**config.mk**
```make
export PLATFORM = ihp-sg13g2
export DESIGN_NAME = conv_result_packer
export DESIGN_NICKNAME = d
export VERILOG_FILES = /design/src/rtl/conv_result_packer.sv
export SDC_FILE = /design/constraint.sdc
export NUM_CORES = 1
export LEC_CHECK = 0
export BUFFER_PORTS_ARGS = -buffer_cell sg13g2_buf_2
export CAP_MARGIN = 10
export CORE_MARGIN = 18
export CORE_UTILIZATION = 35
export CTS_CLUSTER_SIZE = 5
export DETAILED_ROUTE_END_ITERATION = 6
export SETUP_SLACK_MARGIN = 0.15
export SLEW_MARGIN = 20
export SYNTH_ARGS = -nofsm -noshare
export SYNTH_HDL_FRONTEND = slang
export SYNTH_SLANG_ARGS = --single-unit
```
**constraint.sdc**
```tcl
create_clock -name clk -period 4.6 [get_ports clk]
set_input_delay 0.23 -clock clk [delete_from_list [all_inputs] [get_ports clk]]
set_output_delay 0.23 -clock clk [all_outputs]
set_load 0.1 [all_outputs]
```
**src/rtl/conv_result_packer.sv**
```systemverilog
// Packs 8-bit conv results little-endian into 32-bit AXI-Stream words with TLAST/TKEEP tail handling.
// A small word FIFO decouples the byte datapath from M_AXIS backpressure.
package conv_result_packer_pkg;
    localparam int unsigned WORD_W = 32;
    localparam int unsigned KEEP_W = WORD_W / 8;

    typedef struct packed {
        logic [WORD_W-1:0] data;
        logic [KEEP_W-1:0] keep;
        logic              last;
    } axis_word_t;
endpackage

module conv_result_packer
    import conv_result_packer_pkg::*;
#(
    parameter int unsigned C_S00_AXIS_TDATA_WIDTH = 32,
    parameter int unsigned CNT_W                  = 20,
    parameter int unsigned FIFO_DEPTH             = 2
) (
    input  logic                              clk,
    input  logic                              rst,
    input  logic                              start,
    input  logic [CNT_W-1:0]                  total_bytes,
    input  logic                              in_valid,
    input  logic [7:0]                        in_data,
    output logic                              in_ready,
    input  logic                              M_AXIS_TREADY,
    output logic                              M_AXIS_TVALID,
    output logic [C_S00_AXIS_TDATA_WIDTH-1:0] M_AXIS_TDATA,
    output logic [3:0]                        M_AXIS_TKEEP,
    output logic                              M_AXIS_TLAST,
    output logic                              M_AXIS_TUSER,
    output logic                              busy,
    output logic                              done
);

    localparam int unsigned PTR_W = (FIFO_DEPTH > 1) ? $clog2(FIFO_DEPTH) : 1;
    localparam int unsigned OCC_W = PTR_W + 1;

    typedef enum logic [1:0] {IDLE, PACK, DRAIN, DONE} state_t;

    state_t            state_q, state_d;
    logic [CNT_W-1:0]  total_q, total_d;
    logic [CNT_W-1:0]  cnt_q, cnt_d;
    logic [1:0]        lane_q, lane_d;
    logic [WORD_W-1:0] pack_q, pack_d;
    axis_word_t        mem_q [FIFO_DEPTH];
    axis_word_t        mem_d [FIFO_DEPTH];
    logic [PTR_W-1:0]  wr_ptr_q, wr_ptr_d;
    logic [PTR_W-1:0]  rd_ptr_q, rd_ptr_d;
    logic [OCC_W-1:0]  occ_q, occ_d;

    logic              fifo_full_c;
    logic              pop_c;
    logic              accept_c;
    logic              last_byte_c;
    logic              push_c;
    logic [WORD_W-1:0] word_c;
    logic [KEEP_W-1:0] keep_c;
    axis_word_t        head_c;

    // Handshake and packing datapath; a full FIFO still accepts when the head pops this cycle
    always_comb begin
        fifo_full_c = (occ_q == OCC_W'(FIFO_DEPTH));
        pop_c       = (occ_q != OCC_W'(0)) && M_AXIS_TREADY;
        in_ready    = (state_q == PACK) && (!fifo_full_c || M_AXIS_TREADY);
        accept_c    = in_valid && in_ready;
        last_byte_c = (cnt_q == (total_q - CNT_W'(1)));
        push_c      = accept_c && ((lane_q == 2'd3) || last_byte_c);
        word_c      = pack_q | (WORD_W'(in_data) << {lane_q, 3'b000});
        head_c      = mem_q[rd_ptr_q];
        unique case (lane_q)
            2'd0:    keep_c = 4'b0001;
            2'd1:    keep_c = 4'b0011;
            2'd2:    keep_c = 4'b0111;
            default: keep_c = 4'b1111;
        endcase
    end

    // Next-state for FSM, counters, pack register and FIFO
    always_comb begin
        state_d  = state_q;
        total_d  = total_q;
        cnt_d    = cnt_q;
        lane_d   = lane_q;
        pack_d   = pack_q;
        mem_d    = mem_q;
        wr_ptr_d = wr_ptr_q;
        rd_ptr_d = rd_ptr_q;
        occ_d    = occ_q + OCC_W'(push_c) - OCC_W'(pop_c);

        unique case (state_q)
            IDLE: begin
                if (start) begin
                    total_d = total_bytes;
                    cnt_d   = '0;
                    lane_d  = 2'd0;
                    pack_d  = '0;
                    state_d = (total_bytes == CNT_W'(0)) ? DONE : PACK;
                end
            end
            PACK: begin
                if (accept_c) begin
                    cnt_d  = cnt_q + CNT_W'(1);
                    lane_d = last_byte_c ? 2'd0 : lane_q + 2'd1;
                    pack_d = push_c ? '0 : word_c;
                    if (last_byte_c) begin
                        state_d = DRAIN;
                    end
                end
            end
            DRAIN: begin
                if (pop_c && head_c.last) begin
                    state_d = DONE;
                end
            end
            default: state_d = IDLE;
        endcase

        if (push_c) begin
            mem_d[wr_ptr_q] = '{data: word_c, keep: keep_c, last: last_byte_c};
            wr_ptr_d        = wr_ptr_q + PTR_W'(1);
        end
        if (pop_c) begin
            rd_ptr_d = rd_ptr_q + PTR_W'(1);
        end
    end

    always_ff @(posedge clk) begin
        if (rst) begin
            state_q  <= IDLE;
            total_q  <= '0;
            cnt_q    <= '0;
            lane_q   <= 2'd0;
            pack_q   <= '0;
            wr_ptr_q <= '0;
            rd_ptr_q <= '0;
            occ_q    <= '0;
            for (int i = 0; i < int'(FIFO_DEPTH); i++) begin
                mem_q[i] <= '0;
            end
        end else begin
            state_q  <= state_d;
            total_q  <= total_d;
            cnt_q    <= cnt_d;
            lane_q   <= lane_d;
            pack_q   <= pack_d;
            wr_ptr_q <= wr_ptr_d;
            rd_ptr_q <= rd_ptr_d;
            occ_q    <= occ_d;
            mem_q    <= mem_d;
        end
    end

    assign M_AXIS_TVALID = (occ_q != OCC_W'(0));
    assign M_AXIS_TDATA  = head_c.data;
    assign M_AXIS_TKEEP  = head_c.keep;
    assign M_AXIS_TLAST  = head_c.last;
    assign M_AXIS_TUSER  = 1'b0;
    assign busy          = (state_q != IDLE);
    assign done          = (state_q == DONE);

endmodule

```
# Yosys cells after proc, flatten, opt, wreduce, memory -nomap -nowiden
# Index checks and enable logic that the tools add are counted.
[word_totals] ff_bits=154 latch_bits=0 ramBits=0 romBits=0 inputBits=33 output_inout_bits=42 word_cells=82 memories=0
[classes] add_sub_neg=7 n_mul=0 div=0 magnitude_cmp=3 n_eq_ne=12 shift=1 muxes=24 bitwise=3 n_reduce_logical=18
[op_table] cell="$mux 37" count=4
[op_table] cell="$mux 32" count=3
[op_table] cell="$bwmux 74" count=1
[op_table] cell="$pmux 32 s2" count=1
[op_table] cell="$mux 20" count=2
[op_table] cell="$pmux 20 s2" count=1
[op_table] cell="$demux 37 s1" count=1
[op_table] cell="$or 32x32->32" count=1
[op_table] cell="$shl 8x5->32" count=1
[op_table] cell="$add 20x1->20 const B" count=1
[op_table] cell="$eq 20x20->1" count=1
[op_table] cell="$logic_not 20->1" count=1
[op_table] cell="$sub 20x1->20 const B" count=1
[op_table] cell="$mux 2" count=8
[op_table] cell="$pmux 4 s3" count=1
[op_table] cell="$eq 2x2->1 const B" count=5
[op_table] cell="$ne 2x2->1 const B" count=4
[op_table] cell="$logic_and 1x1->1" count=6
[op_table] cell="$pmux 2 s3" count=1
[op_table] cell="$reduce_bool 2->1" count=3
[op_table] cell="$eq 2x1->1 const B" count=2
[op_table] cell="$ge 2x2->1 const B" count=2
[op_table] cell="$logic_not 2->1" count=2
[op_table] cell="$not 1->2" count=2
[op_table] cell="11 further kinds" count=13

# Logic depth before layout (Yosys ltp)
[logic_depth] depth_word=9 depth_mapped=13 mapped_depth_nobuf=8

# Least setup slack after synthesis
# No wires, ideal clock.
[synth_path] path_type="reg-to-reg" start="reg state_q[1]" end="reg cnt_q[12]" setup_ns=0.122 arrival_ns=2.176 required_time_ns=4.478 path_slack_ns=2.301 path_stages_with_launch=11 n_path_buf=2 synth_period_minus_slack_ns=2.299 cell_sequence="dfrbpq_1 > buf_2 > nand2b_1 > a21oi_1 > nand2_1 > a21o_1 > buf_2 > nor4_1 > nand3_1 > xor2_1 > nor2_1"
[synth_between] elab_chain_len=5 word_cells_on_any_way=9 classes_between="3 x eq/ne; 1 x mux; 5 x reduce/logical"
[synth_rtl] element="start, declared" line_no="43" source="state_t state_q, state_d;"
[synth_rtl] element="start signal, assigned" line_no="144" source="state_q <= state_d;"
[synth_rtl] element="$eq 2x1->1" line_no="67" source="in_ready = (state_q == PACK) && (!fifo_full_c || M_AXIS_TREADY);"
[synth_rtl] element="$logic_and 1x1->1" line_no="67"
[synth_rtl] element="net in_ready" line_no="27" source="output logic in_ready,"
[synth_rtl] element="$logic_and 1x1->1" line_no="68" source="accept_c = in_valid && in_ready;"
[synth_rtl] element="$ne 2x2->1 (no line)"
[synth_rtl] element="$reduce_and 3->1 (no line)"
[synth_rtl] element="end signal, assigned" line_no="146" source="cnt_q <= cnt_d;"
[synth_rtl] element="end, declared" line_no="45" source="logic [CNT_W-1:0] cnt_q, cnt_d;"
# The timed path passes the listed nets, and every way through them passes these cells.
# A chain may end at the register's enable or synchronous reset.

# Worst setup path after layout
[layout_path] start="reg total_q[0]" end="reg mem_q[12] (netlist name)"
[layout_between] elab_chain_len=4
[layout_rtl] element="start, declared" line_no="44" source="logic [CNT_W-1:0] total_q, total_d;"
[layout_rtl] element="start signal, assigned" line_no="145" source="total_q <= total_d;"
[layout_rtl] element="$sub 20x1->20" line_no="69" source="last_byte_c = (cnt_q == (total_q - CNT_W'(1)));"
[layout_rtl] element="$eq 20x20->1" line_no="69"
[layout_rtl] element="$logic_or 1x1->1" line_no="70" source="push_c = accept_c && ((lane_q == 2'd3) || last_byte_c);"
[layout_rtl] element="$logic_and 1x1->1" line_no="70"
[layout_rtl] element="end signal, assigned" line_no="152" source="mem_q <= mem_d;"
[layout_rtl] element="end, declared" line_no="48" source="axis_word_t mem_q [FIFO_DEPTH];"
# Every way passes these cells.

==> impl_metrics.yaml <==
layout:
  multi_input_area_um2: 7000
  nNetsFinal: 1258
  synthToLayoutAreaGrowth_pct: 16.2
  nFillCells: 2780
  post-route-cell-area_um2: 18700
  regArea_um2: 7540
  antenna_cells: 0
  drive_gt1_share_pct: 15.1
grt:
  grtUsageTotal_pct: 6.51
  grt_pass1_wl_um: 48300
  gr-total-overflow: 0
  grt_pass1_vias: 7429
  antenna_found_initial: 0
  grt_start_max_net_pins: 17
power:
  seqPwrFrac_pct: 52.8
  power.density_nw_per_um2: 187
  p_switching_mw: 0.580
  clkPwrFrac_pct: 42.8
  power_mw: 3.50
  sw_frac_of_total_pct: 16.6
  internal_power_mw: 2.91
  ir_drop_v: 0.00255
  pwr-share-comb_pct: 4.4
  p_leak_nw: 1750
routing:
  metal2Wirelength_um: 16200
  metal4_length_um: 706
  remaining_drc_errors: 0
  dr.max_layer_used: "Metal4"
  vias: 7170
  drtIter0Drc: 310
  via_per_inst: 5.83
  wire_per_inst_um: 24.8
  drtPass1Iterations: 5
  postRouteAntennaNets: 0
  wl_um: 30400
  route.metal3.wl_um: 13500
placed_design:
  dp_hpwl_um: 23500
  place_congestion: 0.477
  numPortBuffers: 73
  place_ws_ns: 1.84
  placed_area_um2: 17200
sta:
  max_slew_margin_pct: 83.0
  drv_fanout: 1
  period_share_pct: 60.7
  skew_ns: 0.0180
  fmax_mhz: 358
  finalSetupViolations: 0
  rsz0062_at_grt: "false"
  hold_viol_final: 0
  tightestPinTransition_ns: 0.426
  fin_ws_ns: 1.81
  final-max-slew-violation-count: 0
  fin_crit_ns: 2.79
  tns_ns: 0
critical_path:
  cp_cell_sequence: "nor4_2 -> a21oi_2 -> or4_1 -> a221oi_1 -> and4_1 -> a21o_2 -> buf_1 -> buf_1 -> buf_1 -> buf_1 -> a21oi_1 -> nor3_1"
  required_ns: 4.84
  crit_path_frequent_cell: "buf_1"
  path_max_fanout: 8
  cp-start-kind: "flop"
  cp-end-kind: "flop"
  arrival_ns: 3.03
  critPathKind: "reg -> reg"
  critPathMaxStageDelay_ns: 0.35
  slowest_stage: "nor4_2"
clock_network:
  cts_made_buffers: 49
  ctsResizeCount: 0
  cts_setup_buffers: 0
  clock_latency_ns: 0.38
  cts.path.max_buffers: 3
  clkTransAtPathRegs_ns: 0.03
  postCtsHoldBufs: 0
  htree_num_levels: 5
  cts_tree: "done"
  cts_sinks: 154
  cts.root.buffer_cell: "buf_8"
yosys:
  avgSynthCellArea_um2: 16.7
  ys_ff_latch: 154
  synth_comb_area_leader: "simple AND/OR/NAND/NOR gates"
  seq_area_frac_synth_pct: 46.8
  synth-compound-area-share_pct: 14.1
  ys_types: 38
  syn_area_um2: 16100
  ys_warn_count: 1
  synth_xor_area_share_pct: 2.70
  synthFlopType: "dfrbpq_1"
  synthMuxAreaShare_pct: 4.50
  yosys.area_share.simple_pct: 22.2
  synthCells: 968
floorplan:
  die_w_um: 251
  initial_utilization_pct: 35.6
  num_tap_cells: 0
  num_rows: 56
  die_h_um: 251
  ioPinCount: 75
  core_region_area_um2: 45300
  dieArea_um2: 62800
min_path:
  holdCritPathClass: "in -> reg"
run_status:
  violations: "fanout limit"
  status: "complete, but fails checks"
run:
  max-cap-violations: 0
-- worst paths after layout --
kind                                       from           to  slack [ns]  cells after the start
worst min register to register       pack_q[30]   pack_q[30]        0.27                      2
worst max-delay path                 total_q[0]    mem_q[12]        1.81                     12
worst min-delay path            total_bytes[15]  total_q[15]        0.05                      3
worst max register to register       total_q[0]    mem_q[12]        1.81                     12
-- power groups by stage --
| stage | combinational [mW] | sequential, mW | clock (mW) |
|---|---|---|---|
| 3_3_place_gp | 0.150 | 1.86 | 0 |
| 3_5_place_dp | 0.151 | 1.86 | 0 |
| 4_1_cts | 0.152 | 1.84 | 1.51 |
| 5_1_grt | 0.172 | 1.84 | 1.58 |
| 2_1_floorplan | 0.131 | 1.85 | 0 |
| 6_report | 0.154 | 1.84 | 1.50 |
-- metal layers --
metal	track usage [%]	vias up
Metal1	-	3809
Metal2	15.9	3244
Metal3	10.6	117
Metal4	0.132	0
Metal5	0	-
-- through the flow --
step / hold slack, ns / instances / utilization [%]
after floorplan: 0.249 / 1121 / -
after global placement: 0.258 / 1174 / 37.9
after detailed placement: 0.260 / 1174 / 37.9
after CTS: 0.0234 / 1229 / 41.3
after global routing: 0.0329 / 1229 / 41.3
final: 0.0503 / 1229 / 41.3
-- synthesized netlist by cell type, types with 6 or more instances --
master,instances,area share [%]
buf_16,9,2.5
xnor2_1,12,1.1
buf_8,7,1.0
a21oi_1,86,4.8
nor4_1,17,1.1
nand2_1,88,4.0
buf_4,11,0.99
xor2_1,18,1.6
mux2_1,40,4.5
buf_2,12,0.68
nor3_2,29,2.9
nor3_1,110,6.2
a221oi_1,7,0.63
a21o_1,35,2.8
nor2b_1,7,0.39
and2_1,10,0.56
o21ai_1,48,2.7
dfrbpq_1,154,47
nor2_1,53,2.4
buf_1,64,2.9
inv_1,46,1.6
nand3b_1,7,0.55
a21oi_2,28,2.5
a22oi_1,8,0.54
nand4_1,7,0.47
or2_1,6,0.34
nand3_1,20,1.1
nand2b_1,7,0.39
-- cell families (layout without fill, tap and decap cells) --
group / Yosys count / after routing
other cells: 2 / 155
xor+xnor: 30 / 30
mux: 40 / 40
simple gates: 380 / 380
flops: 154 / 154
compound gates: 213 / 213
buf+inv: 149 / 257
-- layout by cell type (no fill, tap or decap), types with 16 or more instances in the layout --
cell / instances
dfrbpq_1: 154
tiehi: 154
nor3_1: 110
nand2_1: 88
a21oi_1: 86
buf_1: 83
buf_2: 73
nor2_1: 53
inv_1: 52
o21ai_1: 48
mux2_1: 40
a21o_1: 35
buf_8: 33
nor3_2: 29
a21oi_2: 28
nand3_1: 20
xor2_1: 18
nor4_1: 17
buf_16: 16
-- critical path: cells and delay by family, from the launching register on --
family,cells,cell delay [ns]
buf+inv,4,0.78
compound gates,4,0.65
simple gates,4,1.02
flops,1,0.23
-- state kept, by name (all words and copies together) (netlist names) --
register  count
total_q      20
pack_q       32
lane_q        2
rd_ptr_q      1
occ_q         2
cnt_q        20
state_q       2
mem_q        74
wr_ptr_q      1
-- area by class of cell --
cell class / count / share of cell area, %
Inverter: 46 / 1.34
Timing Repair Buffer: 156 / 6.75
Clock buffer: 49 / 8.03
Tie cell: 155 / 6.01
Sequential cell: 154 / 40.3
Clock inverter: 6 / 0.174
Multi-Input combinational cell: 663 / 37.4
(Power assumes the default switching activity.)
